===== src/rtl/instruction_fetch.sv =====
// Fetch stage: owns the PC, reads one- or two-byte instructions from
// program memory and presents them to execute over a valid/ready handshake.
module instruction_fetch #(
    parameter int ADDR_W   = 5,
    parameter int DATA_W   = 8,
    parameter int RESET_PC = 0
) (
    input  logic              clk,
    input  logic              reset,
    output logic [ADDR_W-1:0] pm_addr,
    input  logic [DATA_W-1:0] pm_data,
    output logic              instr_valid,
    input  logic              instr_ready,
    output logic [3:0]        opcode,
    output logic [3:0]        operand,
    output logic [DATA_W-1:0] imm,
    output logic              has_imm,
    output logic [ADDR_W-1:0] instr_pc,
    input  logic              redirect_valid,
    input  logic [ADDR_W-1:0] redirect_addr
);

    // Opcodes that carry an immediate byte after the opcode byte.
    localparam logic [3:0] OP_LDI = 4'b0010;
    localparam logic [3:0] OP_JZ  = 4'b1101;

    typedef enum logic [1:0] {
        FETCH_OP  = 2'd0,
        FETCH_IMM = 2'd1,
        HOLD      = 2'd2
    } state_t;

    state_t              state_q, state_d;
    logic [ADDR_W-1:0]   pc_q, pc_d;
    logic [DATA_W-1:0]   ir_q, ir_d;
    logic [DATA_W-1:0]   imm_q, imm_d;
    logic                has_imm_q, has_imm_d;
    logic                valid_q, valid_d;
    logic [ADDR_W-1:0]   instr_pc_q, instr_pc_d;

    logic [3:0]          fetched_op;
    logic                fetched_two_byte;
    logic [ADDR_W-1:0]   pc_inc;

    assign fetched_op       = pm_data[DATA_W-1 -: 4];
    assign fetched_two_byte = (fetched_op == OP_LDI) || (fetched_op == OP_JZ);
    // Natural width truncation gives the modulo-2^ADDR_W wrap.
    assign pc_inc           = pc_q + ADDR_W'(1);

    // State and instruction registers; reset discards any partial fetch.
    always_ff @(posedge clk or posedge reset) begin
        if (reset) begin
            state_q    <= FETCH_OP;
            pc_q       <= ADDR_W'(RESET_PC);
            ir_q       <= '0;
            imm_q      <= '0;
            has_imm_q  <= 1'b0;
            valid_q    <= 1'b0;
            instr_pc_q <= '0;
        end else begin
            state_q    <= state_d;
            pc_q       <= pc_d;
            ir_q       <= ir_d;
            imm_q      <= imm_d;
            has_imm_q  <= has_imm_d;
            valid_q    <= valid_d;
            instr_pc_q <= instr_pc_d;
        end
    end

    // Next-state logic: fetch opcode, optionally fetch immediate, then hold
    // until execute accepts; redirect is only honoured on that acceptance.
    always_comb begin
        state_d    = state_q;
        pc_d       = pc_q;
        ir_d       = ir_q;
        imm_d      = imm_q;
        has_imm_d  = has_imm_q;
        valid_d    = valid_q;
        instr_pc_d = instr_pc_q;
        case (state_q)
            FETCH_OP: begin
                ir_d       = pm_data;
                instr_pc_d = pc_q;
                pc_d       = pc_inc;
                if (fetched_two_byte) begin
                    state_d = FETCH_IMM;
                end else begin
                    has_imm_d = 1'b0;
                    imm_d     = '0;
                    valid_d   = 1'b1;
                    state_d   = HOLD;
                end
            end
            FETCH_IMM: begin
                imm_d     = pm_data;
                has_imm_d = 1'b1;
                pc_d      = pc_inc;
                valid_d   = 1'b1;
                state_d   = HOLD;
            end
            HOLD: begin
                if (valid_q && instr_ready) begin
                    valid_d = 1'b0;
                    state_d = FETCH_OP;
                    if (redirect_valid) begin
                        pc_d = redirect_addr;
                    end
                end
            end
            default: begin
                state_d = FETCH_OP;
                valid_d = 1'b0;
            end
        endcase
    end

    assign pm_addr     = pc_q;
    assign instr_valid = valid_q;
    assign opcode      = ir_q[DATA_W-1 -: 4];
    assign operand     = ir_q[3:0];
    assign imm         = imm_q;
    assign has_imm     = has_imm_q;
    assign instr_pc    = instr_pc_q;

endmodule


===== config.mk =====
export PLATFORM = asap7
export DESIGN_NAME = instruction_fetch
export DESIGN_NICKNAME = d
export VERILOG_FILES = /design/src/rtl/instruction_fetch.sv
export SDC_FILE = /design/constraint.sdc
export NUM_CORES = 1
export LEC_CHECK = 0
export BUFFER_PORTS_ARGS = -buffer_cell BUFx2_ASAP7_75t_R
export CORE_ASPECT_RATIO = 0.9
export CORE_MARGIN = 0.5
export CORE_UTILIZATION = 28
export CORNER = TC
export CTS_CLUSTER_SIZE = 20
export DETAILED_ROUTE_END_ITERATION = 6
export PLACE_DENSITY_LB_ADDON = 0.3
export REMOVE_ABC_BUFFERS = 1
export SLEW_MARGIN = 20
export SYNTH_ARGS = -nofsm -noshare
export SYNTH_HDL_FRONTEND = slang
export SYNTH_SLANG_ARGS = --single-unit

===== constraint.sdc =====
# times in ps, capacitances in fF
create_clock -name clk -period 280 [get_ports clk]
set_clock_uncertainty 10 [all_clocks]
set_input_delay 14 -clock clk [delete_from_list [all_inputs] [get_ports clk]]
set_output_delay 14 -clock clk [all_outputs]
set_load 2 [all_outputs]

===== asap7_excerpts/config.mk =====
# Excerpt of asap7/config.mk
# The design's config.mk overrides what is set with ?=.
export DONT_USE_CELLS          = *x1p*_ASAP7* *xp*_ASAP7*
export DONT_USE_CELLS          += SDF* ICG*
export PLACE_DENSITY ?= 0.60
export MIN_ROUTING_LAYER       ?= M2
export MIN_CLK_ROUTING_LAYER   ?= M4
export MAX_ROUTING_LAYER       ?= M7

===== asap7_excerpts/tech.lef =====
# Excerpt of asap7/lef/asap7_tech_1x_201209.lef
LAYER M2
  TYPE ROUTING ;
  DIRECTION HORIZONTAL ;
  WIDTH 0.018 ;
  PITCH 0.045 0.036 ;
END M2
LAYER M3
  TYPE ROUTING ;
  DIRECTION VERTICAL ;
  PITCH 0.036 ;
  WIDTH 0.018 ;
END M3
LAYER M4
  TYPE ROUTING ;
  DIRECTION HORIZONTAL ;
  PITCH 0.048 ;
  WIDTH 0.024 ;
END M4
LAYER M5
  TYPE ROUTING ;
  DIRECTION VERTICAL ;
  PITCH 0.048 ;
  WIDTH 0.024 ;
END M5
LAYER M6
  TYPE ROUTING ;
  DIRECTION HORIZONTAL ;
  PITCH 0.064 ;
  WIDTH 0.032 ;
END M6
LAYER M7
  TYPE ROUTING ;
  DIRECTION VERTICAL ;
  PITCH 0.064 ;
  WIDTH 0.032 ;
  TYPE ROUTING ;
  DIRECTION VERTICAL ;
END M7
# Excerpt of asap7/lef/asap7sc7p5t_28_R_1x_220121a.lef
SITE asap7sc7p5t
  CLASS CORE ;
  SIZE 0.054 BY 0.270 ;
END asap7sc7p5t

===== asap7_excerpts/setRC.tcl =====
# Excerpt of asap7/setRC.tcl
# Resistance in kohm and capacitance in fF, per um of wire. Final timing uses extracted values instead.
set_layer_rc -layer M2 -resistance 4.62311E-02 -capacitance 1.84542E-01
set_layer_rc -layer M3 -resistance 3.63251E-02 -capacitance 1.53955E-01
set_layer_rc -layer M4 -resistance 2.03083E-02 -capacitance 1.89434E-01
set_layer_rc -layer M5 -resistance 1.93005E-02 -capacitance 1.71593E-01
set_layer_rc -layer M6 -resistance 1.18619E-02 -capacitance 1.76146E-01
set_layer_rc -layer M7 -resistance 1.25311E-02 -capacitance 1.47030E-01
set_wire_rc -signal -resistance 3.23151E-02 -capacitance 1.73323E-01
set_wire_rc -clock -resistance 5.13971E-02 -capacitance 1.44549E-01

===== asap7_excerpts/cells.lib =====
/* Excerpt of the cell library that the flow read, with its values unchanged. It holds, for a
   selection of cell families, the type with the most instances after synthesis (run 1). Some cells
   of the worst setup path after layout (run 1) are included. Delay tables are given for some arcs
   of that path, cut to the rows and columns near its slews and loads. Of an arc's conditions, only
   those that set its delay on the path are kept. Units and nominal conditions, the same in each
   file, are given once. Everything else is left out. */
/* asap7/lib/NLDM/asap7sc7p5t_AO_RVT_TT_nldm_211120.lib.gz */
library (asap7sc7p5t_AO_RVT_TT_nldm_211120) {
  delay_model : table_lookup;
  capacitive_load_unit (1,ff);
  leakage_power_unit : "1pW";
  time_unit : "1ps";
  voltage_unit : "1V";
  nom_temperature : 25;
  nom_voltage : 0.7;
  operating_conditions (PVT_0P7V_25C) {
    process : 1;
    temperature : 25;
    voltage : 0.7;
  }
  lu_table_template (delay_template_7x7_x1) {
    variable_1 : input_net_transition;
    variable_2 : total_output_net_capacitance;
  }
  cell (AO21x1_ASAP7_75t_R) {
    area : 0.08748;
    pin (Y) {
      direction : output;
      function : "(A1 * A2) + (B)";
      timing () {
        related_pin : "B";
        timing_sense : positive_unate;
        timing_type : combinational;
        when : "(!A1 * A2)";
        cell_rise (delay_template_7x7_x1) {
          index_1 ("40, 80, 160");
          index_2 ("5.76, 11.52");
          values ( \
            "43.225, 65.9805", \
            "48.9099, 71.7842", \
            "56.4801, 79.2972" \
          );
        }
      }
    }
    pin (A1) {
      direction : input;
      capacitance : 0.556025;
    }
    pin (A2) {
      direction : input;
      capacitance : 0.57002;
    }
    pin (B) {
      direction : input;
      capacitance : 0.570737;
    }
  }
  cell (AO21x2_ASAP7_75t_R) {
    area : 0.10206;
    pin (Y) {
      direction : output;
      function : "(A1 * A2) + (B)";
      timing () {
        related_pin : "A2";
        timing_sense : positive_unate;
        timing_type : combinational;
        cell_rise (delay_template_7x7_x1) {
          index_1 ("80, 160, 320");
          index_2 ("1.44, 2.88");
          values ( \
            "37.2741, 41.0506", \
            "46.685, 50.6891", \
            "58.9256, 63.477" \
          );
        }
      }
    }
    pin (A1) {
      direction : input;
      capacitance : 0.556339;
    }
    pin (A2) {
      direction : input;
      capacitance : 0.5718;
    }
    pin (B) {
      direction : input;
      capacitance : 0.572446;
    }
  }
  cell (AOI21x1_ASAP7_75t_R) {
    area : 0.11664;
    leakage_power () {
      value : 126.959;
    }
    pin (Y) {
      direction : output;
      function : "(!A1 * !B) + (!A2 * !B)";
    }
    pin (A1) {
      direction : input;
      capacitance : 1.11252;
    }
    pin (A2) {
      direction : input;
      capacitance : 0.963289;
    }
    pin (B) {
      direction : input;
      capacitance : 1.13437;
    }
  }
}
/* asap7/lib/NLDM/asap7sc7p5t_INVBUF_RVT_TT_nldm_220122.lib.gz */
library (asap7sc7p5t_INVBUF_RVT_TT_nldm_211120) {
  lu_table_template (delay_template_7x7_x1) {
    variable_1 : input_net_transition;
    variable_2 : total_output_net_capacitance;
  }
  cell (INVx1_ASAP7_75t_R) {
    area : 0.04374;
    leakage_power () {
      value : 51.1588;
    }
    pin (Y) {
      direction : output;
      function : "!A";
      timing () {
        related_pin : "A";
        timing_sense : negative_unate;
        timing_type : combinational;
        cell_rise (delay_template_7x7_x1) {
          index_1 ("20, 40, 80");
          index_2 ("2.88, 5.76");
          values ( \
            "21.1646, 32.4575", \
            "28.2361, 39.9619", \
            "38.7407, 54.3196" \
          );
        }
      }
    }
    pin (A) {
      direction : input;
      capacitance : 0.619928;
    }
  }
}
/* asap7/lib/NLDM/asap7sc7p5t_OA_RVT_TT_nldm_211120.lib.gz */
library (asap7sc7p5t_OA_RVT_TT_nldm_211120) {
  cell (OA21x2_ASAP7_75t_R) {
    area : 0.10206;
    leakage_power () {
      value : 177.822;
    }
    pin (Y) {
      direction : output;
      function : "(A1 * B) + (A2 * B)";
    }
    pin (A1) {
      direction : input;
      capacitance : 0.554684;
    }
    pin (A2) {
      direction : input;
      capacitance : 0.584891;
    }
    pin (B) {
      direction : input;
      capacitance : 0.572654;
    }
  }
}
/* asap7/lib/NLDM/asap7sc7p5t_SEQ_RVT_TT_nldm_220123.lib */
library (asap7sc7p5t_SEQ_RVT_TT_nldm_220123) {
  lu_table_template (delay_template_7x7) {
    variable_1 : input_net_transition;
    variable_2 : total_output_net_capacitance;
  }
  cell (DFFASRHQNx1_ASAP7_75t_R) {
    area : 0.37908;
    leakage_power () {
      value : 288.555;
    }
    pin (QN) {
      direction : output;
      function : "IQN";
      timing () {
        related_pin : "CLK";
        timing_sense : non_unate;
        timing_type : rising_edge;
        cell_fall (delay_template_7x7) {
          index_1 ("20, 40");
          index_2 ("5.76, 11.52");
          values ( \
            "85.7377, 107.359", \
            "91.4094, 113.046" \
          );
        }
      }
    }
    pin (CLK) {
      direction : input;
      capacitance : 0.462899;
    }
    pin (D) {
      direction : input;
      capacitance : 0.561679;
    }
    pin (RESETN) {
      direction : input;
      capacitance : 0.73979;
    }
    pin (SETN) {
      direction : input;
      capacitance : 1.07945;
    }
    ff (IQN,IQNN) {
      clear : "!SETN";
      clocked_on : "CLK";
      next_state : "!D";
      preset : "!RESETN";
    }
  }
}
/* asap7/lib/NLDM/asap7sc7p5t_SIMPLE_RVT_TT_nldm_211120.lib.gz */
library (asap7sc7p5t_SIMPLE_RVT_TT_nldm_211120) {
  cell (NAND2x1_ASAP7_75t_R) {
    area : 0.08748;
    leakage_power () {
      value : 91.2355;
    }
    pin (Y) {
      direction : output;
      function : "(!A) + (!B)";
    }
    pin (A) {
      direction : input;
      capacitance : 0.990183;
    }
    pin (B) {
      direction : input;
      capacitance : 0.990331;
    }
  }
}

# After elaboration in Yosys (flattened, before gate mapping)
# Index checks and enable logic that the tools add are counted.
# totals
ff_bits	30
elab_cells	37
# op_classes
add_sub_neg	1
n_eq_ne	7
muxes	13
reduce_logical	9
# ops
operator	n
$pmux W8 S2	1
$mux W5	2
$pmux W5 S2	1
$mux W8	1
$ne A2 B2 Y1 const B	3
$pmux W2 S3	1
$add A5 B1 Y5 const B	1
$eq A4 B2 Y1 const B	1
$eq A4 B4 Y1 const B	1
$mux W2	2
$reduce_and A2 Y1	2
$reduce_bool A2 Y1	2
$mux W1	3
$pmux W1 S3	1
$reduce_and A3 Y1	1
$eq A2 B1 Y1 const B	1
$eq A2 B2 Y1 const B	1
$logic_not A2 Y1	1
$pmux W1 S2	1
$reduce_or A2 Y1	1
$logic_and A1 B1 Y1	1
$logic_or A1 B1 Y1	1

# Longest topological paths before layout
# Gate-level depths: netlist (run 1).
# logic_depth
ltp_word	4
ltp_mapped	5
depth_no_buf	4

# Worst setup path before layout (run 1)
# Ideal clock, no wire load.
# synth_path
kind	flip-flop to flip-flop
start	register state_q[1]
end	register imm_q[7], in the netlist imm[7]
arrival_time_ps	185.8
setup_slack_ps	56.3
path_stages_with_launch	5
path_buffers	2
synth_period_minus_slack_ps	223.7
path_cell_list	DFFASRHQNx1 -> BUFx2 -> BUFx2 -> OA21x2 -> OAI21x1
# synth_between
elab_chain_len	3
word_cells_on_any_way	6
classes_between	eq/ne: 2; mux: 1; reduce/logical: 3
# synth_lines
item	line_no	source
from (decl)	33	state_t state_q, state_d;
from (signal assigned)	61	state_q <= state_d;
$eq A2 B1 Y1 / $logic_not A2 Y1 (equally long branches)	81	case (state_q)
$reduce_bool A2 Y1 (no source line) / $ne A2 B2 Y1 (equally long branches)	n/a	
$reduce_and A2 Y1 (no source line)	n/a	
to (signal assigned)	64	imm_q <= imm_d;
to (decl)	36	logic [DATA_W-1:0] imm_q, imm_d;
# Parallel ways exist; a longest one is shown, timed or not.
# A chain may end at the register's enable or synchronous reset.

# Final worst setup path (run 1)
# layout_path
start	register state_q[0]
end	register valid_q, in the netlist instr_valid
# layout_between
elab_chain_len	3
word_cells_on_any_way	7
classes_between	eq/ne: 4; mux: 1; reduce/logical: 2
# layout_lines
item	line_no	source
$eq A2 B2 Y1 / $logic_not A2 Y1 (equally long branches)	81	
$ne A2 B2 Y1 (no source line)	n/a	
$reduce_and A2 Y1 (no source line)	n/a	
to (signal assigned)	66	valid_q <= valid_d;
to (decl)	38	logic valid_q, valid_d;
# Parallel ways exist; a longest one is shown, timed or not.

# The excerpt's cells in the synthesized netlist (run 1)
# synth_cells_by_type
cell	n	total_area_um2
INVx1	35	1.531
DFFASRHQNx1	30	11.372
OA21x2	17	1.735
NAND2x1	14	1.225
AOI21x1	6	0.700
AO21x1	4	0.350
AO21x2	2	0.204
types not in the excerpt (19)	50	5.074
total	158	22.191

# Cell delays on the worst setup path of the routed design (run 1)
# Extracted parasitics: loads include the wires, and delays are computed at the effective capacitance, not at the whole load.
# layout_launch
kind	flip-flop to flip-flop
launch_clk_at_ps	49.1
# layout_arcs
cell	arc	edge_in_out	wire_delay_in_ps	input_slew_ps	load_cap_fF	arc_delay_ps
DFFASRHQNx1	CLK to QN	rise to fall	0.0	28.0	6.02	88.7
INVx1	A to Y	fall to rise	0.7	59.8	3.32	35.3
AO21x1	B to Y	rise to rise	0.2	43.3	10.19	60.7
AO21x2	A2 to Y	rise to rise	0.8	97.0	0.66	37.2
# layout_path_end
arrival_time_ps	272.8
required_time_ps	303.6
setup_slack_ps	30.8

==> results of run 1 <==
-- final timing paths --
kind	from	end	cells after the start
worst max-delay path	state_q[0]$_DFFE_PP0P_	instr_valid$_DFFE_PP0P_	3
worst min-delay path	pm_data[2]	imm[2]$_DFFE_PP0P_	5
worst max register to register	state_q[0]$_DFFE_PP0P_	instr_valid$_DFFE_PP0P_	3
worst min register to register	imm[1]$_DFFE_PP0P_	imm[1]$_DFFE_PP0P_	1
max in group asynchronous	reset	imm[4]$_DFFE_PP0P_	5
min in group asynchronous	reset	instr_pc[3]$_DFFE_PP0P_	5
-- worst max-delay path, stage by stage, from the launching register on --
cell and delay, ps:
DFFASRHQNx1 89, INVx1 35, AO21x1 61, AO21x2 37
-- timing repair --
item | in CTS | in global routing
hold buffers | 25 | 4
endpoints found under the hold margin | 48 | 4
setup buffers | 0 | 0
gates resized for setup | 0 | 0
-- layer usage --
| layer | track usage | vias up | share of wire |
|---|---|---|---|
| M1 | - | 695 | - |
| M2 | 0.138 | 968 | 0.42 |
| M3 | 0.103 | 90 | 0.45 |
| M4 | 0.0245 | 30 | 0.086 |
| M5 | 0.0193 | 0 | 0.038 |
| M6 | 0 | 0 | 0 |
| M7 | 0 | - | 0 |
-- placed cells by master, fill, tap and decap left out --
cell type	netlist	routed
AOI21x1	6	6
NAND2x2	1	1
AND4x1	2	2
INVx2	1	1
OR3x1	6	6
BUFx6f	1	2
BUFx3	3	5
AO21x2	2	2
BUFx10	0	1
INVx3	1	1
OAI21x1	9	9
OR4x1	3	3
OA21x2	17	17
NAND2x1	14	14
NOR2x1	3	3
INVx1	35	35
DFFASRHQNx1	30	30
OAI22x1	1	1
AO32x1	2	2
AND5x1	1	1
BUFx2	4	79
BUFx8	0	1
AO221x1	2	2
OA211x2	2	2
AO21x1	4	4
AND3x1	6	6
TIEHIx1	1	30
NOR3x1	1	1
-- final cells by class --
type / count / area, sq um / area share
sequential: 30 / 11.4 / 0.362
tap: 62 / 1.81 / 0.0575
multi-input combinational: 82 / 8.41 / 0.268
clock buffer: 8 / 0.816 / 0.0260
inverter: 37 / 1.66 / 0.0529
timing repair buffer: 80 / 6.05 / 0.192
tie: 30 / 1.31 / 0.0417
-- logic make-up (layout without fill, tap and decap cells) --
family                 Yosys count  in the layout
other                            1             30
buffers and inverters           45            125
DFF                             30             30
and+or+nand+nor                 37             37
AOI/OAI and AO/OA               45             45
-- synth_stat cells (all sizes together), types with 3 or more instances --
cell type   n
INV        37
DFFASRHQN  30
OA21       17
NAND2      15
OAI21       9
BUF         8
AND3        6
AO21        6
AOI21       6
OR3         6
NOR2        3
OR4         3
-- power by group through the flow --
stage          logic, mW  registers (mW)  clock network [mW]
5_1_grt            0.324           0.236              0.0971
6_report           0.309           0.231              0.0922
3_5_place_dp       0.302           0.236                   0
4_1_cts            0.310           0.232              0.0932
3_3_place_gp       0.302           0.235                   0
2_1_floorplan      0.200           0.240                   0
-- through the flow --
step | TNS (ps) | power, mW | utilization | hold WS [ps]
floorplan | -141 | 0.440 | - | 14.7
global placement | 0 | 0.537 | 0.365 | 32.0
detailed placement | 0 | 0.538 | 0.365 | 32.1
CTS | 0 | 0.635 | 0.398 | 0.230
global route | 0 | 0.657 | 0.402 | 0.740
finish | 0 | 0.632 | 0.402 | 0.518
-- flip-flops by register name (all words and copies together) (netlist names) --
| register | flops |
|---|---|
| imm | 8 |
| ir_q | 8 |
| instr_pc | 5 |
| pm_addr | 5 |
| state_q | 2 |
| has_imm | 1 |
| instr_valid | 1 |
==> impl_results.md, run 1 <==
- First-pass GRT wire length: 722 um
- Post-place instance area: 28.5 sq um
- Total CTS buffers: 5
- Final worst slack: 30.8 ps
- Yosys top cell area share: 0.512
- Adder-cell share of the synthesized area: 0
- Core area: a little under 80 sq um
- CTS root buf: BUFx2
- Worst min path class: input pin to flip-flop
- Sequential power share: 0.366
- Share of cells above drive strength 1: 0.419
- Post-Place Cells: 292
- Reg2reg setup slack: approximately 30 ps
- Synth Area per Inst: between 0.1 and 0.15 sq um
- # DRC: 0
- Clk network pwr share: 0.146
- Largest net degree at the start of global routing: 31
- N_diodes: 0
- Max-cap viol count: 0
- Yosys reg bits: 30
- Pre-antenna DRT Iters: 2
- CTS tree: built
- Mapped cell area: approximately 22 sq um
- H-tree levels: 2
- Synth area leaders: DFFASRHQNx1, OA21x2, INVx1
- Crit path kind: flip-flop to flip-flop
- VDD IR max: 3.69 mV
- Net Sw Frac: 0.389
- WL/cell: 1.35 um
- Pre-CTS WS: 35.0 ps
- Drt first-iter violations: 24
- Power Density: 20,100 nW/um^2
- Initial core utilization: 0.284
- Worst-path clk slew: 31 ps
- IO buf count: 44
- Total Routing Usage GR: 0.0579
- Cells after synthesis: 158
- Filler cells: 440
- Required time worst endpoint: 304 ps
- Post-route ant nets: 0
- M3 wire len: 198 um
- RSZ-0062 raised after global routing: no
- Vias per cell: 5.42
- HPWL Detailed: 320 um
- Largest fanout on the critical path: 10
- Compound-Gate Fraction of Synth Area: 0.223
- Xor and xnor area share after synthesis: 0
- Synth cell types: 26
- Routability congestion estimate from global placement: approximately 0.5
- Fin crit period: approximately 250 ps
- Yosys warns: 1
- Die area: 98.1 sq um
- P_int: 0.386 mW
- Synth Flop Type: DFFASRHQNx1
- Largest family of logic cells by synthesized area: compound AO/OA/AOI/OAI gates
- DR vias: 1,783
- NetSw: 0.246 mW
- DR WL M4: 38 um
- Non-filler instance count after layout: 329
- Fin crit share: 0.890
- Area Overhead vs Synth: 41.7%
- CP Capture Type: flip-flop
- Endpoints failing hold: 0
- Worst Tran Pin Value: 97.1 ps
- WP data arrival: roughly 270 ps
- WL M2: ~190 um
- Final instance area: ~31 sq um
- Horiz. Die Dim: 10.4 um
- Simple-gate area share of the yosys netlist: 0.156
- Vias in the first global route: 1,610
- Fmax: 4.01 GHz
- Leading area contributor after synthesis: DFFASRHQNx1
- Nets: 283
- Final setup violation count: 0
- CTS max path bufs: 2
- Status: complete, no violations
- Synth async-reset ratio: 1.00
- P_leak: 21.5 nW
- Logic gate share of total power: 0.488
- I/O pins: 45
- Rel. slew slack: 0.697
- Clock latency on the worst-skew pair: 50 ps
- Share of the yosys chip area belonging to registers: 0.512
- Clk sinks: 30
- Die height: 9.45 um
- # rows: 31
- CP Launch Type: flip-flop
- Gr ovfl total: 0
- DRT Wirelength: 443 um
- Slew Viols, Final: 0
Power figures use the tool's default switching activity.
==> run 2, diff against run 1 <==
--- a/config.mk
+++ b/config.mk
@@ -7,7 +7,6 @@
 export LEC_CHECK = 0
 export BUFFER_PORTS_ARGS = -buffer_cell BUFx2_ASAP7_75t_R
 export CORE_ASPECT_RATIO = 0.9
-export CORE_MARGIN = 0.5
 export CORE_UTILIZATION = 28
 export CORNER = TC
 export CTS_CLUSTER_SIZE = 20
==> impl_results.md, run 2 (synthesis gave the netlist of run 1 again) <==
- Worst R2R End: state_q[1]$_DFFE_PP0P_
- Worst-path clk slew: 30 ps (about the same)
- M3 wire len: 213 um (+7.6%)
- Reg2reg setup slack: 27 ps (-4 ps)
- Fmax: 3.95 GHz (-1.5%)
- Routability congestion estimate from global placement: 0.497 (+1.4%)
- Post-CTS Resized: 0 (unchanged)
- Total Routing Usage GR: 0.0503 (-0.00762)
- Fin util: 0.413 (+0.0109)
- Vias in the first global route: 1,682 (+4.5%)
- Total CTS buffers: 5 (unchanged)
- Crit path kind: flip-flop to flip-flop
- WP data arrival: 275 ps (+3 ps)
- CP Depth: 3 (unchanged)
- Commonest non-fill, non-tap cell in the layout: BUFx2
- Largest fanout on the critical path: 10 (unchanged)
- Vias per cell: 5.44 (+0.41%)
- Post-CTS setup buffers: 0 (unchanged)
- Power Density: 20,200 nW/um^2 (+0.24%)
- Register area: 11.4 sq um (unchanged)
- CTS tree: built
- Crit-path cells: INVx1 -> AO21x1 -> AO21x2
- First-pass GRT wire length: 764 um (+5.8%)
- Crit-path slowest cell: DFFASRHQNx1
- P_leak: 21.2 nW (-1.0%)
- DR vias: 1,774 (-0.50%)
- Most frequent cells in the layout: BUFx2, INVx1, DFFASRHQNx1, TIEHIx1, OA21x2
- WL/cell: 1.45 um (+7.8%)
- Multi-input logic area: 8.41 sq um (unchanged)
- Initial core utilization: 0.293 (+0.00946)
- Post-route ant nets: 0 (unchanged)
- Setup total negative slack: 0 ps (unchanged)
- Drt first-iter violations: 61 (+150%)
- Endpoints failing hold: 0 (unchanged)
- Worst R2R Start: state_q[0]$_DFFE_PP0P_
- FF-to-FF path depth: 3 (unchanged)
- Area Overhead vs Synth: 40.8%
- # rows: 30 (-3.2%)
- Rel. slew slack: 0.675 (-0.0218)
- Slew Viols, Final: 0 (unchanged)
- VDD IR max: 4.32 mV (+17%)
- Worst Tran Pin Value: 104 ps (+6.97 ps)
- CTS root buf: BUFx2
- IO buf count: 44 (unchanged)
- Worst min path class: input pin to flip-flop
- Fin crit share: 0.904 (+0.0138)
- Die area: 119 sq um (+21%)
- Pre-antenna DRT Iters: 2 (unchanged)
- Core area: 75.7 sq um (-3.2%)
- Required time worst endpoint: 302 ps (about the same)
- CP top delay family: compound AO/OA/AOI/OAI gates
- Nets: 282 (-0.35%)
- Share of cells above drive strength 1: 0.417 (-0.00218)
- I/O pins: 45 (unchanged)
- DR WL M4: 40 um (+5.3%)
- Clk sinks: 30 (unchanged)
- Largest net degree at the start of global routing: 22 (-29%)
- RSZ-0062 raised after global routing: no
- Crit path to: state_q[1]$_DFFE_PP0P_
- Crit path largest cell delay: 88 ps (about the same)
- Gr ovfl total: 0 (unchanged)
- N_diodes: 0 (unchanged)
- Fin crit period: 253 ps (+3.86 ps)
- HPWL Detailed: 342 um (+6.6%)
- Max-cap viol count: 0 (unchanged)
- CP Launch Type: flip-flop
- # DRC: 0 (unchanged)
- DRT Wirelength: 473 um (+6.8%)
- Power Total: 0.630 mW (-0.36%)
- WL M2: 196 um (+4.3%)
- Final setup violation count: 0 (unchanged)
- # hold bufs at CTS: 26 (+4.0%)
- Buf/Inv on CP: 1 (unchanged)
- CP Capture Type: flip-flop
- DR top layer: M5
- H-tree levels: 2 (unchanged)
- Filler cells: 394 (-10%)
- CTS max path bufs: 2 (unchanged)
- Worst setup path start: state_q[0]$_DFFE_PP0P_
- Horiz. Die Dim: 11.4 um (+9.6%)
- Clock latency on the worst-skew pair: 49 ps (about the same)
- Status: complete, no violations
- Die height: 10.4 um (+11%)
## run 2: worst reg2reg max path, stage delays in order (launching register included)
cell and delay, ps:
DFFASRHQNx1 88, INVx1 35, AO21x1 63, AO21x2 39
## run 2: how the worst min path moves through the flow
| stage | startpoint | end | slack [ps] | cells past startpoint |
|---|---|---|---|---|
| floorplan | pm_data[0] | ir_q[0]$_DFFE_PP0P_ | 15 | 1 |
| global placement | reset | instr_pc[4]$_DFFE_PP0P_ | 29 | 2 |
| detailed placement | reset | instr_pc[4]$_DFFE_PP0P_ | 29 | 2 |
| CTS | pm_data[3] | imm[3]$_DFFE_PP0P_ | 1 | 5 |
| global route | redirect_addr[1] | pm_addr[1]$_DFFE_PP0P_ | 0.1 | 4 |
| finish | pm_data[0] | imm[0]$_DFFE_PP0P_ | 2 | 5 |
## run 2: where the power goes
group          leakage [nW]  switching (mW)  internal (mW)
clock                  1.06          0.0430         0.0537
combinational          15.1           0.159          0.145
sequential             5.11          0.0426          0.186
## run 2: layout make-up
| class | instances | share of cell area |
|---|---|---|
| clock buffer | 8 | 0.0285 |
| inverter | 37 | 0.0532 |
| multi-input combinational | 82 | 0.269 |
| sequential | 30 | 0.364 |
| tap | 60 | 0.0560 |
| tie | 30 | 0.0420 |
| timing repair buffer | 79 | 0.187 |
## run 2: metal layers
metal	vias to the layer above	GRT usage
M1	693	-
M5	0	0.0196
M6	0	0
M4	29	0.0243
M7	-	0
M3	75	0.0904
M2	977	0.114
## run 2: stage by stage
step                      cell area, sq um  setup slack [ps]  std cells  hold slack, ps
after floorplan                       22.8             -33.4        179            14.7
after global placement                28.2              36.1        289            28.8
after detailed placement              28.2              31.4        289            28.8
after CTS                             31.0              26.7        323            1.03
after global routing                  31.2              17.3        326           0.148
final                                 31.2              27.0        326            2.09
==> run 3, diff against run 2 <==
--- a/config.mk
+++ b/config.mk
@@ -11,7 +11,7 @@
 export CORNER = TC
 export CTS_CLUSTER_SIZE = 20
 export DETAILED_ROUTE_END_ITERATION = 6
-export PLACE_DENSITY_LB_ADDON = 0.3
+export PLACE_DENSITY = 0.59
 export REMOVE_ABC_BUFFERS = 1
 export SLEW_MARGIN = 20
 export SYNTH_ARGS = -nofsm -noshare
==> impl_results.md, run 3 (synthesis gave the netlist of run 1 again) <==
- Status: complete, no violations
- Largest net degree at the start of global routing: 31 (+41%)
- Post-route ant nets: 0 (unchanged)
- Required time worst endpoint: 303 ps (about the same)
- Power Density: 19,700 nW/um^2 (-2.1%)
- WP data arrival: 259 ps (-17 ps)
- Most frequent cells in the layout: BUFx2, INVx1, DFFASRHQNx1, TIEHIx1, OA21x2
- Crit-path cells: INVx2 -> AND5x1 -> AO32x1 -> AO21x1
- Worst R2R Start: state_q[1]$_DFFE_PP0P_
- Final setup violation count: 0 (unchanged)
- H-tree levels: 2 (unchanged)
- Horiz. Die Dim: 11.4 um (unchanged)
- P_int: 0.366 mW (-4.9%)
- IO buf count: 44 (unchanged)
- Reg2reg setup slack: 44 ps (+18 ps)
- Routability congestion estimate from global placement: 0.488 (-1.8%)
- CTS max path bufs: 2 (unchanged)
- Vias in the first global route: 1,626 (-3.3%)
- VDD IR max: 4.05 mV (-6.2%)
- Clk network pwr share: 0.116 (-0.038)
- Fmax: 4.25 GHz (+7.4%)
- Sequential power share: 0.378 (+0.015)
- Net Sw Frac: 0.400 (+0.0110)
- WL/cell: 1.44 um (-0.78%)
- Crit path kind: flip-flop to flip-flop
- Commonest non-fill, non-tap cell in the layout: BUFx2
- Worst Tran Pin Value: 102 ps (-1.64 ps)
- Share of cells above drive strength 1: 0.411 (-0.00665)
- Logic gate share of total power: 0.506 (+0.023)
- Total CTS buffers: 5 (unchanged)
- RSZ-0062 raised after global routing: no
- Initial core utilization: 0.293 (unchanged)
- Crit path to: pm_addr[2]$_DFFE_PP0P_
- CP Capture Type: flip-flop
- DRT Wirelength: 465 um (-1.7%)
- Fin crit period: 236 ps (-17.5 ps)
- NetSw: 0.244 mW (-0.42%)
- First-pass GRT wire length: 769 um (+0.65%)
- Fin crit share: 0.841 (-0.0626)
- Die area: 119 sq um (unchanged)
- P_leak: 21.0 nW (-1.3%)
- Area Overhead vs Synth: 39.3%
- Hold Slack: 2.05 ps (-0.0326 ps)
- N_diodes: 0 (unchanged)
- Core area: 75.7 sq um (unchanged)
- Endpoints failing hold: 0 (unchanged)
- Slew Viols, Final: 0 (unchanged)
- Gr ovfl total: 0 (unchanged)
- Clk sinks: 30 (unchanged)
- CTS tree: built
- Largest fanout on the critical path: 7 (-3)
- Vias per cell: 5.49 (+0.82%)
- Rel. slew slack: 0.680 (+0.00513)
- Fin util: 0.408 (-0.00443)
- Crit-path slowest cell: DFFASRHQNx1
- Crit path largest cell delay: 82 ps (-7 ps)
- Die height: 10.4 um (unchanged)
- I/O pins: 45 (unchanged)
- Max-cap viol count: 0 (unchanged)
- Clock latency on the worst-skew pair: 49 ps (about the same)
- # rows: 30 (unchanged)
- Worst min path class: input pin to async pin
- CP Launch Type: flip-flop
- DR vias: 1,772 (-0.11%)
- CTS root buf: BUFx2
- Worst R2R End: pm_addr[2]$_DFFE_PP0P_
- HPWL Detailed: 342 um (about the same)
- Total Routing Usage GR: 0.0507 (+0.000423)
- Pre-antenna DRT Iters: 3 (+1)
- # DRC: 0 (unchanged)
- Drt first-iter violations: 44 (-28%)
- Worst setup path start: state_q[1]$_DFFE_PP0P_
- Worst-path clk slew: 27 ps (-3 ps)
- Nets: 281 (-0.35%)
- FF-to-FF path depth: 4 (+1)
[run 3: cell types whose count changed in the layout (fill, tap and decap cells not counted)]
cell / change
BUFx2: -3
BUFx3: +1
BUFx8: -2
BUFx6f: +1
[run 3: metal layers]
metal / up-vias / wire length, um / GRT usage
M1: 689 / - / -
M2: 965 / 202 / 0.124
M3: 92 / 193 / 0.0834
M4: 26 / 49 / 0.0274
M5: 0 / 20 / 0.0175
M6: 0 / 0 / 0
M7: - / 0 / 0
[run 3: critical path, delay by kind of cell (launching register included)]
kind | cells | cell delay (ps)
AO/OA/AOI/OAI | 2 | 51
buffers and inverters | 1 | 20
flip-flops | 1 | 82
AND/OR/NAND/NOR | 1 | 56
[run 3: power by group through the flow]
stage | logic, mW | clock network, mW | registers, mW
finish | 0.309 | 0.0708 | 0.230
global route | 0.326 | 0.0766 | 0.235
CTS | 0.312 | 0.0729 | 0.230
detailed placement | 0.305 | 0 | 0.234
global placement | 0.303 | 0 | 0.234
floorplan | 0.200 | 0 | 0.240
[run 3: per-stage QoR]
step	power [mW]	area (sq um)	std cells	TNS, ps	worst slack [ps]
6_report	0.610	30.9	323	0	44.5
4_1_cts	0.615	30.8	322	0	45.1
2_1_floorplan	0.440	22.8	179	-141	-33.4
3_5_place_dp	0.539	28.5	291	0	49.8
5_1_grt	0.638	30.9	323	0	37.8
3_3_place_gp	0.537	28.5	291	0	52.1
[run 3: repair_timing]
action	CTS	global route
gates resized for setup	0	0
setup buffers	0	0
hold buffers	25	1
endpoints found under the hold margin	48	1
[run 3: final cells by class]
cell class	count	area (sq um)
Fill cell	383	44.8
Sequential cell	30	11.4
Multi-Input combinational cell	82	8.41
Timing Repair Buffer	78	5.86
Tap cell	60	1.75
Inverter	37	1.66
Tie cell	30	1.31
Clock buffer	6	0.539
[run 3: worst min-delay path by stage]
stage                                 from                endpoint  slack, ps  cells past startpoint
after global routing            pm_data[3]      imm[3]$_DFFE_PP0P_        0.2                      5
after floorplan                 pm_data[0]     ir_q[0]$_DFFE_PP0P_         15                      1
after CTS                            reset     ir_q[2]$_DFFE_PP0P_          1                      4
after global placement    redirect_addr[0]  pm_addr[0]$_DFFE_PP0P_         33                      2
after detailed placement        pm_data[1]     ir_q[1]$_DFFE_PP0P_         33                      2
final                                reset     ir_q[2]$_DFFE_PP0P_          2                      4
